==> config.mk <==
export PLATFORM = asap7
export DESIGN_NAME = umstr_reg_wr_arb
export DESIGN_NICKNAME = d
export VERILOG_FILES = /design/src/rtl/umstr_reg_pkg.sv /design/src/rtl/umstr_rr_arbiter.sv /design/src/rtl/umstr_reg_wr_arb.sv
export SDC_FILE = /design/constraint.sdc
export NUM_CORES = 1
export LEC_CHECK = 0
export BUFFER_PORTS_ARGS = -buffer_cell BUFx4_ASAP7_75t_R
export CORE_MARGIN = 3
export CORE_UTILIZATION = 50
export CORNER = WC
export DETAILED_ROUTE_END_ITERATION = 6
export PLACE_DENSITY_LB_ADDON = 0.2
export SLEW_MARGIN = 20
export SYNTH_ARGS = -nofsm -noshare
export SYNTH_HDL_FRONTEND = slang
export SYNTH_SLANG_ARGS = --single-unit
==> constraint.sdc <==
# times in ps, capacitances in fF
create_clock -name clk -period 510 [get_ports clk]
set_input_delay 51 -clock clk [delete_from_list [all_inputs] [get_ports clk]]
set_output_delay 51 -clock clk [all_outputs]
set_load 0.5 [all_outputs]
==> src/rtl/umstr_reg_pkg.sv <==
// Shared definitions for the register-write arbiter: FSM encodings and an
// index-width helper.
package umstr_reg_pkg;

    typedef enum logic [1:0] {
        ST_IDLE = 2'd0,
        ST_BUSY = 2'd1,
        ST_DONE = 2'd2
    } arb_state_t;

    // Width of a port index; never less than one bit.
    function automatic int unsigned idx_w(input int unsigned n);
        return (n <= 2) ? 1 : $clog2(n);
    endfunction

endpackage

==> src/rtl/umstr_rr_arbiter.sv <==
// Combinational round-robin select: first requester at or after ptr wins.
// The pointer register is owned by the caller.
module umstr_rr_arbiter
    import umstr_reg_pkg::*;
#(
    parameter int N_PORTS = 2,
    parameter int IW      = idx_w(N_PORTS)
) (
    input  logic [N_PORTS-1:0] req,
    input  logic [IW-1:0]      ptr,
    output logic               valid,
    output logic [N_PORTS-1:0] grant,
    output logic [IW-1:0]      idx
);

    // Scan from the farthest offset back to the pointer so the nearest hit wins.
    always_comb begin
        valid = 1'b0;
        grant = '0;
        idx   = '0;
        for (int k = N_PORTS - 1; k >= 0; k--) begin
            if (req[(int'(ptr) + k) % N_PORTS]) begin
                valid = 1'b1;
                grant = '0;
                grant[(int'(ptr) + k) % N_PORTS] = 1'b1;
                idx   = IW'((int'(ptr) + k) % N_PORTS);
            end
        end
    end

endmodule

==> src/rtl/umstr_reg_wr_arb.sv <==
// Round-robin arbiter sharing one register-write slave between N_PORTS
// requesters, with wait/ack routing and a timeout against a silent slave.
module umstr_reg_wr_arb
    import umstr_reg_pkg::*;
#(
    parameter int N_PORTS    = 2,
    parameter int DATA_WIDTH = 32,
    parameter int ADDR_WIDTH = 32,
    parameter int STRB_WIDTH = DATA_WIDTH / 8,
    parameter int TIMEOUT    = 16
) (
    input  logic                             clk,
    input  logic                             rst_n,
    input  logic [N_PORTS*ADDR_WIDTH-1:0]    s_reg_wr_addr,
    input  logic [N_PORTS*DATA_WIDTH-1:0]    s_reg_wr_data,
    input  logic [N_PORTS*STRB_WIDTH-1:0]    s_reg_wr_strb,
    input  logic [N_PORTS-1:0]               s_reg_wr_en,
    output logic [N_PORTS-1:0]               s_reg_wr_wait,
    output logic [N_PORTS-1:0]               s_reg_wr_ack,
    output logic [ADDR_WIDTH-1:0]            m_reg_wr_addr,
    output logic [DATA_WIDTH-1:0]            m_reg_wr_data,
    output logic [STRB_WIDTH-1:0]            m_reg_wr_strb,
    output logic                             m_reg_wr_en,
    input  logic                             m_reg_wr_wait,
    input  logic                             m_reg_wr_ack,
    output logic [idx_w(N_PORTS)-1:0]        grant_idx,
    output logic                             timeout_pulse
);

    localparam int IW = idx_w(N_PORTS);
    localparam int TW = $clog2(TIMEOUT);

    arb_state_t          state_q, state_d;
    logic [IW-1:0]       ptr_q;
    logic [TW-1:0]       tmo_cnt;
    logic                arb_valid;
    logic [N_PORTS-1:0]  arb_grant;
    logic [IW-1:0]       arb_idx;
    logic                busy, en_g, tmo_hit, grant_now;

    umstr_rr_arbiter #(.N_PORTS(N_PORTS), .IW(IW)) u_arb (
        .req   (s_reg_wr_en),
        .ptr   (ptr_q),
        .valid (arb_valid),
        .grant (arb_grant),
        .idx   (arb_idx)
    );

    assign busy        = (state_q == ST_BUSY);
    assign en_g        = s_reg_wr_en[grant_idx];
    assign grant_now   = (state_q == ST_IDLE) && arb_valid;
    assign m_reg_wr_en = busy;

    // A requester that has already dropped en is an abort, not a timeout.
    assign tmo_hit       = busy && !m_reg_wr_ack && en_g && !m_reg_wr_wait && (tmo_cnt == '0);
    assign timeout_pulse = tmo_hit;

    always_comb begin
        s_reg_wr_wait = '0;
        s_reg_wr_ack  = '0;
        if (busy) begin
            s_reg_wr_wait            = s_reg_wr_en;
            s_reg_wr_wait[grant_idx] = m_reg_wr_wait;
            s_reg_wr_ack[grant_idx]  = m_reg_wr_ack || tmo_hit;
        end
    end

    always_comb begin
        state_d = state_q;
        case (state_q)
            ST_IDLE: if (arb_valid) state_d = ST_BUSY;
            ST_BUSY: if (m_reg_wr_ack || !en_g || tmo_hit) state_d = ST_DONE;
            ST_DONE: state_d = ST_IDLE;
            default: state_d = ST_IDLE;
        endcase
    end

    always_ff @(posedge clk or negedge rst_n) begin
        if (!rst_n) state_q <= ST_IDLE;
        else        state_q <= state_d;
    end

    always_ff @(posedge clk or negedge rst_n) begin
        if (!rst_n) begin
            ptr_q         <= '0;
            grant_idx     <= '0;
            tmo_cnt       <= TW'(TIMEOUT - 1);
            m_reg_wr_addr <= '0;
            m_reg_wr_data <= '0;
            m_reg_wr_strb <= '0;
        end else if (grant_now) begin
            grant_idx     <= arb_idx;
            ptr_q         <= (arb_idx == IW'(N_PORTS - 1)) ? '0 : arb_idx + 1'b1;
            tmo_cnt       <= TW'(TIMEOUT - 1);
            m_reg_wr_addr <= s_reg_wr_addr[arb_idx*ADDR_WIDTH +: ADDR_WIDTH];
            m_reg_wr_data <= s_reg_wr_data[arb_idx*DATA_WIDTH +: DATA_WIDTH];
            m_reg_wr_strb <= s_reg_wr_strb[arb_idx*STRB_WIDTH +: STRB_WIDTH];
        end else if (busy && !m_reg_wr_wait && !m_reg_wr_ack && tmo_cnt != '0) begin
            tmo_cnt <= tmo_cnt - 1'b1;
        end
    end

endmodule

==> flow_summary.yaml, run 1 <==
run_status:
  status: "completed"
critical_path:
  cp_max_fo: 9
  r2r_start: "state_q[1]"
  critPathLaunchType: "flip-flop"
  startpoint: "state_q[0]"
  cp-end-kind: "output port"
  cp.required_ps: 459
  worst-endpoint-arrival_ps: 441
  critPathKind: "reg2out"
power:
  vdd_ir_drop_max_uv: 4770
  seqPwrFrac: 0.310
  p_per_area_nw_per_um2: 9470
  p_leak_nw: 946
  swShare: 0.318
  p_comb_frac: 0.590
  internal-power_mw: 0.569
  p_clk_frac: 0.100
  p_sw_mw: 0.266
sta:
  final-max-slew-violation-count: 0
  holdWs_ps: 8.78
  setup_viol: 0
  fin_crit_sh: 0.964
  skew_ps: 9.09
  fmax_ghz: 2.03
  rsz0062_at_grt: "false"
  tns_ps: 0
  period_needed_ps: 492
  final-hold-violation-count: 0
  relSlewSlack: 0.263
  worst_pin_slew_ps: 236
synthesis:
  synth_area_sq_um: 50.3
  synth-seq-area-share: 0.573
  synth_comb_area_leader: "compound AO/OA/AOI/OAI gates"
  synth_warnings: 1
  syn_inst: 288
  synth_simple_gate_area_share: 0.0429
  synth_area_leaders: "DFFASRHQNx1 (57%), AO222x2 (24%), INVx1 (6.9%)"
  avgSynthCellArea_sq_um: 0.175
  synth_compound_area_frac: 0.274
  yosys.area_share.xor_xnor: 0
  ys_ff_latch: 76
  synth_top_cell_by_area: "DFFASRHQNx1"
  synth_adder_area_share: 0
  ys_types: 19
  synth_top_area_frac: 0.573
floorplanning:
  num_io_pins: 217
  initial_core_util: 0.518
  rows: 36
  core_sq_um: 97.1
  die_w_um: 16.0
  dieArea_sq_um: 257
  die_y_um: 16.0
routing:
  viasPerCell: 7.18
  drc_errors: 0
  ant_nets: 0
  vias: 5664
  drt_pass1_iterations: 4
  drt-initial-drc-count: 208
  drt-total-wl_um: 2430
  wl_per_cell_um: 3.08
place:
  place.port_buffers: 216
  place_congestion: 0.555
  dpl.hpwl_um: 1580
final_layout:
  final_cell_mix: "BUFx4 (216), BUFx2 (150), INVx1 (79), DFFASRHQNx1 (76), TIEHIx1 (76)"
  area_growth_pct: 75.7
  final_common_cell: "BUFx4"
  antenna_cells: 0
  nets: 855
  final_layout_size_suffix_gt1_frac: 0.639
hold_path:
  min_path_type: "in2async"
clock_network:
  post-cts-setup-buffers: 0
  cts_sinks: 76
  clk_latency_ps: 96
  path_clk_slew_ps: 61
  clock_path_buffers: 2
  h-tree-depth: 3
  numCtsBuffers: 9
  cts_tree: "done"
  clockRootBuffer: "BUFx2"
grt:
  grt_pass1_wl_um: 3130
  grt_max_degree: 65
  grt_use_total: 0.0992
  overflow: 0
  grt_pass1_vias: 4966
run:
  drv_cap: 0
[per-layer routing]
layer	up-vias	track usage	wire length, um
M1	1849	-	-
M2	2842	0.164	557
M3	784	0.187	1140
M4	189	0.0717	472
M5	0	0.0699	260
M6	0	0	0
M7	-	0	0
[cell families after synthesis]
group                  Yosys count
AO/OA/AOI/OAI                   85
buffers and inverters          103
flip-flops                      76
other                            1
AND/OR/NAND/NOR                 23
[worst max-delay path, stage by stage (launching register included)]
cell	delay, ps
DFFASRHQNx1	108
INVx1	34
AND4x2	83
AND3x1	46
OA211x2	39
BUFx4	35
[cell usage after synthesis]
library cell,count
OA211x2,4
DFFASRHQNx1,76
BUFx2,20
NAND2x1,3
OR3x1,2
INVx1,79
AO222x2,68
BUFx6f,4
OA21x2,2
AND4x1,6
AND3x1,5
AND2x2,4
AO21x1,5
AOI211x1,1
AND2x4,1
TIEHIx1,1
OAI21x1,3
AOI21x1,2
NOR2x1,2
[sequential cells by signal (all words and copies together), names as in the netlist]
signal / count
m_reg_wr_strb: 4
state_q: 2
tmo_cnt: 4
m_reg_wr_addr: 32
m_reg_wr_data: 32
grant_idx: 1
ptr_q: 1
[what timing repair did]
| item | 4_1_cts | 5_1_grt |
|---|---|---|
| resized for setup | 0 | 1 |
| hold endpoints to repair | 100 | 23 |
| endpoints found under the setup margin | 0 | 2 |
| hold buffers | 105 | 33 |
[layout make-up]
type	count	area, sq um
clock buffer	13	1.31
tap	72	2.10
sequential	76	28.8
multi-input combinational	108	15.9
clock inverter	2	0.190
timing repair buffer	363	33.2
inverter	79	3.46
tie	76	3.32
fill	293	8.79
[worst paths after layout]
kind / to / slack (ps) / depth (start not counted)
hold reg to reg: tmo_cnt[3] / 97 / 1
hold / removal: m_reg_wr_data[23] / 9 / 2
max in group asynchronous: m_reg_wr_data[5] / 325 / 3
min in group clk: m_reg_wr_addr[16] / 19 / 3
setup / recovery: s_reg_wr_ack[0] / 18 / 5
setup reg to reg: m_reg_wr_data[30] / 66 / 5
[stage by stage]
stage / cells / setup WS, ps / util / total power [mW] / area [sq um]
after floorplan: 363 / 146 / - / 0.487 / 53.6
after detailed placement: 634 / 108 / 0.788 / 0.657 / 76.5
final: 789 / 18.5 / 0.909 / 0.836 / 88.3
after global routing: 789 / 2.97 / 0.909 / 0.861 / 88.3
after CTS: 754 / 5.95 / 0.882 / 0.798 / 85.7
after global placement: 634 / 110 / 0.788 / 0.651 / 76.5
[power groups by stage]
| stage | logic, mW | registers, mW | clock network (mW) |
|---|---|---|---|
| global placement | 0.391 | 0.260 | 0 |
| floorplan | 0.229 | 0.257 | 0 |
| detailed placement | 0.396 | 0.261 | 0 |
| CTS | 0.459 | 0.257 | 0.0817 |
| global route | 0.512 | 0.262 | 0.0868 |
| finish | 0.493 | 0.259 | 0.0839 |
No activity file was read; power rests on OpenSTA's default activity.
==> run 2, diff against run 1 <==
--- a/config.mk
+++ b/config.mk
@@ -9,6 +9,7 @@
 export CORE_MARGIN = 3
 export CORE_UTILIZATION = 50
 export CORNER = WC
+export CTS_BUF_LIST = BUFx8_ASAP7_75t_R
 export DETAILED_ROUTE_END_ITERATION = 6
 export PLACE_DENSITY_LB_ADDON = 0.2
 export SLEW_MARGIN = 20
==> run 2 against run 1 <==
Against the previous run: clock-buffer cell count fell by 3; non-clock buffer count down 138; routed wire length down 22%; sequential share of layout area up 3.9 points; clock power up 23%; via count decreased by 19%; maximum frequency grew 3.9%; power is 9.7% lower; clock skew shrank 5.5 ps; first-iteration DRC count shrank 24%; largest power group unchanged; highest routed layer unchanged.
==> flow_summary.yaml, run 2 (synthesized netlist as in run 1, its figures left out) <==
run_status:
  status: "completed"
floorplanning:
  dieArea_sq_um: 257
  num_io_pins: 217
  die_y_um: 16.0
  rows: 36
  initial_core_util: 0.518
  core_sq_um: 97.1
  die_w_um: 16.0
critical_path:
  cp.required_ps: 459
  rrSetupSlack_ps: 80
  cp_max_fo: 9
  slowest_stage: "DFFASRHQNx1"
  cp-end-kind: "output port"
  crit_path_cell_trace: "INVx1, AND4x1, AND3x1, OA211x2, BUFx4"
  critPathKind: "reg2out"
  worst-endpoint-arrival_ps: 422
  slowest_delay_ps: 98
  critPathLaunchType: "flip-flop"
  r2r_cells: 6
final_layout:
  fill_cells: 441
  area_growth_pct: 56.8
  top_regs: "m_reg_wr_addr (32), m_reg_wr_data (32)"
  final_cell_mix: "BUFx4 (216), INVx1 (80), DFFASRHQNx1 (76), TIEHIx1 (76), AO222x2 (68)"
  final_common_cell: "BUFx4"
  antenna_cells: 0
  final_cell_count_no_fill: 651
  design_area_sq_um: 78.8
  nets: 717
  final_layout_size_suffix_gt1_frac: 0.549
routing:
  drt-total-wl_um: 1880
  wl_per_cell_um: 2.89
  drt-initial-drc-count: 159
  viasPerCell: 7.07
  ant_nets: 0
  vias: 4601
  drc_errors: 0
  drt_pass1_iterations: 4
clock_network:
  cts_tree: "done"
  h-tree-depth: 3
  cts_resized: 0
  ctsHoldBuffers: 0
  numCtsBuffers: 9
  clk_latency_ps: 74
  path_clk_slew_ps: 23
  post-cts-setup-buffers: 0
  clock_path_buffers: 2
  clockRootBuffer: "BUFx8"
  cts_sinks: 76
power:
  seqPwrFrac: 0.342
  p_leak_nw: 819
  internal-power_mw: 0.530
  swShare: 0.297
  p_sw_mw: 0.224
  vdd_ir_drop_max_uv: 4000
  p_clk_frac: 0.136
  p_per_area_nw_per_um2: 9590
  p_comb_frac: 0.522
sta:
  final-max-slew-violation-count: 0
  final-hold-violation-count: 0
  skew_ps: 3.56
  relSlewSlack: 0.263
  period_needed_ps: 473
  worst_pin_slew_ps: 236
  fin_crit_sh: 0.927
  fmax_ghz: 2.11
  rsz0062_at_grt: "false"
  setup_viol: 0
  tns_ps: 0
place:
  dpl_cell_area_sq_um: 76.5
  placed_cells: 634
  dpl.hpwl_um: 1580
  place_congestion: 0.555
  place.port_buffers: 216
grt:
  m2_usage: 0.140
  grt_max_degree: 65
  top_usage_layer: "M2"
  m4_usage: 0.0726
  grt_pass1_vias: 4232
  grt_use_total: 0.0849
  overflow: 0
  m3_usage: 0.140
  grt_pass1_wl_um: 2660
hold_path:
  min_path_type: "in2async"
run:
  drv_cap: 0
run 2: final timing paths:
| path | from | endpoint |
|---|---|---|
| worst max-delay path | state_q[0] | s_reg_wr_ack[1] |
| worst min-delay path | rst_n | m_reg_wr_data[19] |
| worst max register to register | state_q[1] | m_reg_wr_data[19] |
| worst min register to register | tmo_cnt[3] | tmo_cnt[3] |
| max in group asynchronous | rst_n | m_reg_wr_addr[13] |
| min in group clk | m_reg_wr_ack | state_q[1] |
run 2: power groups by stage:
| stage | combinational [mW] | sequential (mW) | clock (mW) |
|---|---|---|---|
| detailed placement | 0.396 | 0.261 | 0 |
| floorplan | 0.229 | 0.257 | 0 |
| finish | 0.395 | 0.258 | 0.103 |
| global placement | 0.391 | 0.260 | 0 |
| CTS | 0.397 | 0.258 | 0.103 |
| global route | 0.414 | 0.261 | 0.109 |
run 2: critical path, delay by kind of cell, from the launching register on:
kind                   cells  cell delay, ps
buffers and inverters      2              68
flip-flops                 1              98
AND/OR/NAND/NOR            2             142
AO/OA/AOI/OAI              1              39
run 2: area by class of cell:
cell class | instances | area [sq um] | area share
repair buffers | 225 | 23.1 | 0.293
inverters | 79 | 3.46 | 0.0438
clock inverters | 5 | 0.350 | 0.00444
tie cells | 76 | 3.32 | 0.0422
multi-input cells | 108 | 15.9 | 0.202
clock buffers | 10 | 1.75 | 0.0222
well taps | 72 | 2.10 | 0.0266
flip-flops and latches | 76 | 28.8 | 0.366
run 2: through the flow:
step	total power [mW]	utilization	setup WS [ps]	hold WS (ps)
after floorplan	0.487	-	146	8.16
after CTS	0.759	0.810	38.3	27.1
after detailed placement	0.657	0.788	108	96.3
after global placement	0.651	0.788	110	95.4
after global routing	0.784	0.812	19.9	25.4
final	0.756	0.812	37.0	22.2
run 2: routing by layer:
layer / wire [um] / vias up / share of wire
M1: - / 1573 / -
M4: 373 / 141 / 0.20
M7: 0 / - / 0
M2: 477 / 2413 / 0.25
M3: 743 / 474 / 0.39
M6: 0 / 0 / 0
M5: 287 / 0 / 0.15
==> run 3, diff against run 2 <==
--- a/config.mk
+++ b/config.mk
@@ -12,6 +12,7 @@
 export CTS_BUF_LIST = BUFx8_ASAP7_75t_R
 export DETAILED_ROUTE_END_ITERATION = 6
 export PLACE_DENSITY_LB_ADDON = 0.2
+export REMOVE_ABC_BUFFERS = 1
 export SLEW_MARGIN = 20
 export SYNTH_ARGS = -nofsm -noshare
 export SYNTH_HDL_FRONTEND = slang
==> run 3 against run 2 <==
Against the previous run: sequential cell count did not move; utilization up 0.72 points; final area rose by 0.89%; hold slack worse by 0.88 ps; maximum frequency is essentially flat; via count shrank 0.65%; combinational power barely moved.
==> flow_summary.yaml, run 3 (synthesized netlist as in run 1, its figures left out) <==
run_status:
  status: "completed"
clock_network:
  cts_tree: "done"
  clk_latency_ps: 76
  h-tree-depth: 3
  clock_path_buffers: 2
  cts_sinks: 76
  clockRootBuffer: "BUFx8"
  numCtsBuffers: 9
  path_clk_slew_ps: 24
power:
  p_per_area_nw_per_um2: 9480
  p_leak_nw: 832
  power_mw: 0.754
  vdd_ir_drop_max_uv: 4240
run:
  drv_cap: 0
sta:
  worst_pin_slew_ps: 208
  fin_crit_sh: 0.927
  final-max-slew-violation-count: 0
  holdWs_ps: 21.4
  tns_ps: 0
  skew_ps: 4.63
  setup_slack_ps: 37.4
  setup_viol: 0
  rsz0062_at_grt: "false"
  relSlewSlack: 0.350
  final-hold-violation-count: 0
  fmax_ghz: 2.12
  period_needed_ps: 473
place:
  placed_cells: 635
  dpl.hpwl_um: 1550
  place_congestion: 0.576
  pre_cts_ws_ps: 101
  dpl_cell_area_sq_um: 76.5
  place.port_buffers: 216
floorplanning:
  rows: 36
  dieArea_sq_um: 257
  initial_core_util: 0.518
  core_sq_um: 97.1
  die_w_um: 16.0
  num_io_pins: 217
  die_y_um: 16.0
routing:
  ant_nets: 0
  vias: 4571
  wl_per_cell_um: 2.86
  drt-total-wl_um: 1870
  viasPerCell: 6.97
  drc_errors: 0
  drt-initial-drc-count: 151
  drt_pass1_iterations: 4
critical_path:
  r2r_start: "state_q[1]"
  cp_max_fo: 9
  cp.required_ps: 459
  crit_end: "s_reg_wr_ack[0]"
  rrSetupSlack_ps: 91
  critPathKind: "reg2out"
  critPathLaunchType: "flip-flop"
  r2r_cells: 4
  startpoint: "state_q[0]"
  cp-end-kind: "output port"
  worst-endpoint-arrival_ps: 422
  r2r_end: "m_reg_wr_addr[18]"
final_layout:
  final_cell_mix: "BUFx4 (216), INVx1 (80), DFFASRHQNx1 (76), TIEHIx1 (76), AO222x2 (68)"
  nets: 721
  final_common_cell: "BUFx4"
  design_area_sq_um: 79.5
  final_cell_count_no_fill: 656
  antenna_cells: 0
  area_growth_pct: 58.1
  fill_cells: 454
  top_regs: "m_reg_wr_addr (32), m_reg_wr_data (32)"
  final_util: 0.819
  final_layout_size_suffix_gt1_frac: 0.553
grt:
  grt_use_total: 0.0844
  grt_pass1_wl_um: 2670
  grt_max_degree: 68
  grt_pass1_vias: 4301
  overflow: 0
hold_path:
  min_path_type: "in2async"
run 3: cell count changes in the layout (fill, tap and decap cells not counted), sizes merged:
cell and delta:
INV +2, BUF +3
run 3: worst min-delay path by stage:
stage	start	end	cells after the start
2_1_floorplan	rst_n	tmo_cnt[0]	0
3_3_place_gp	tmo_cnt[3]	tmo_cnt[3]	1
3_5_place_dp	tmo_cnt[3]	tmo_cnt[3]	1
4_1_cts	s_reg_wr_addr[38]	m_reg_wr_addr[6]	2
5_1_grt	rst_n	m_reg_wr_addr[16]	3
6_report	rst_n	m_reg_wr_addr[16]	3
run 3: final cells by class:
cell class / instances / area (sq um) / area share
tie cells: 76 / 3.32 / 0.0418
clock buffers: 9 / 1.57 / 0.0198
repair buffers: 229 / 23.8 / 0.299
clock inverters: 7 / 0.525 / 0.00660
multi-input cells: 108 / 15.9 / 0.200
well taps: 72 / 2.10 / 0.0264
inverters: 79 / 3.46 / 0.0435
flip-flops and latches: 76 / 28.8 / 0.362
run 3: layer usage:
metal	global-route usage	up-vias	wire length (um)
M7	0	-	0
M6	0	0	0
M5	0.0682	0	259
M4	0.0864	130	436
M3	0.128	494	679
M2	0.146	2365	499
M1	-	1582	-
run 3: power breakdown:
| part | switching [mW] | total, mW | leakage [nW] | internal (mW) |
|---|---|---|---|---|
| Clock | 0.0515 | 0.103 | 37.5 | 0.0513 |
| Combinational | 0.153 | 0.394 | 616 | 0.240 |
| Sequential | 0.0223 | 0.257 | 179 | 0.235 |
| Total | 0.227 | 0.754 | 832 | 0.526 |
run 3: timing repair:
action	CTS	global route
setup buffers	0	0
endpoints found under the hold margin	0	9
hold buffers	0	3
setup endpoints to repair	0	0
gates resized for setup	0	0
run 3: worst max-delay path, stage by stage (launching register included):
cell and delay [ps]:
DFFASRHQNx1 98, INVx1 34, AND4x1 92, AND3x1 49, OA211x2 38, BUFx4 34
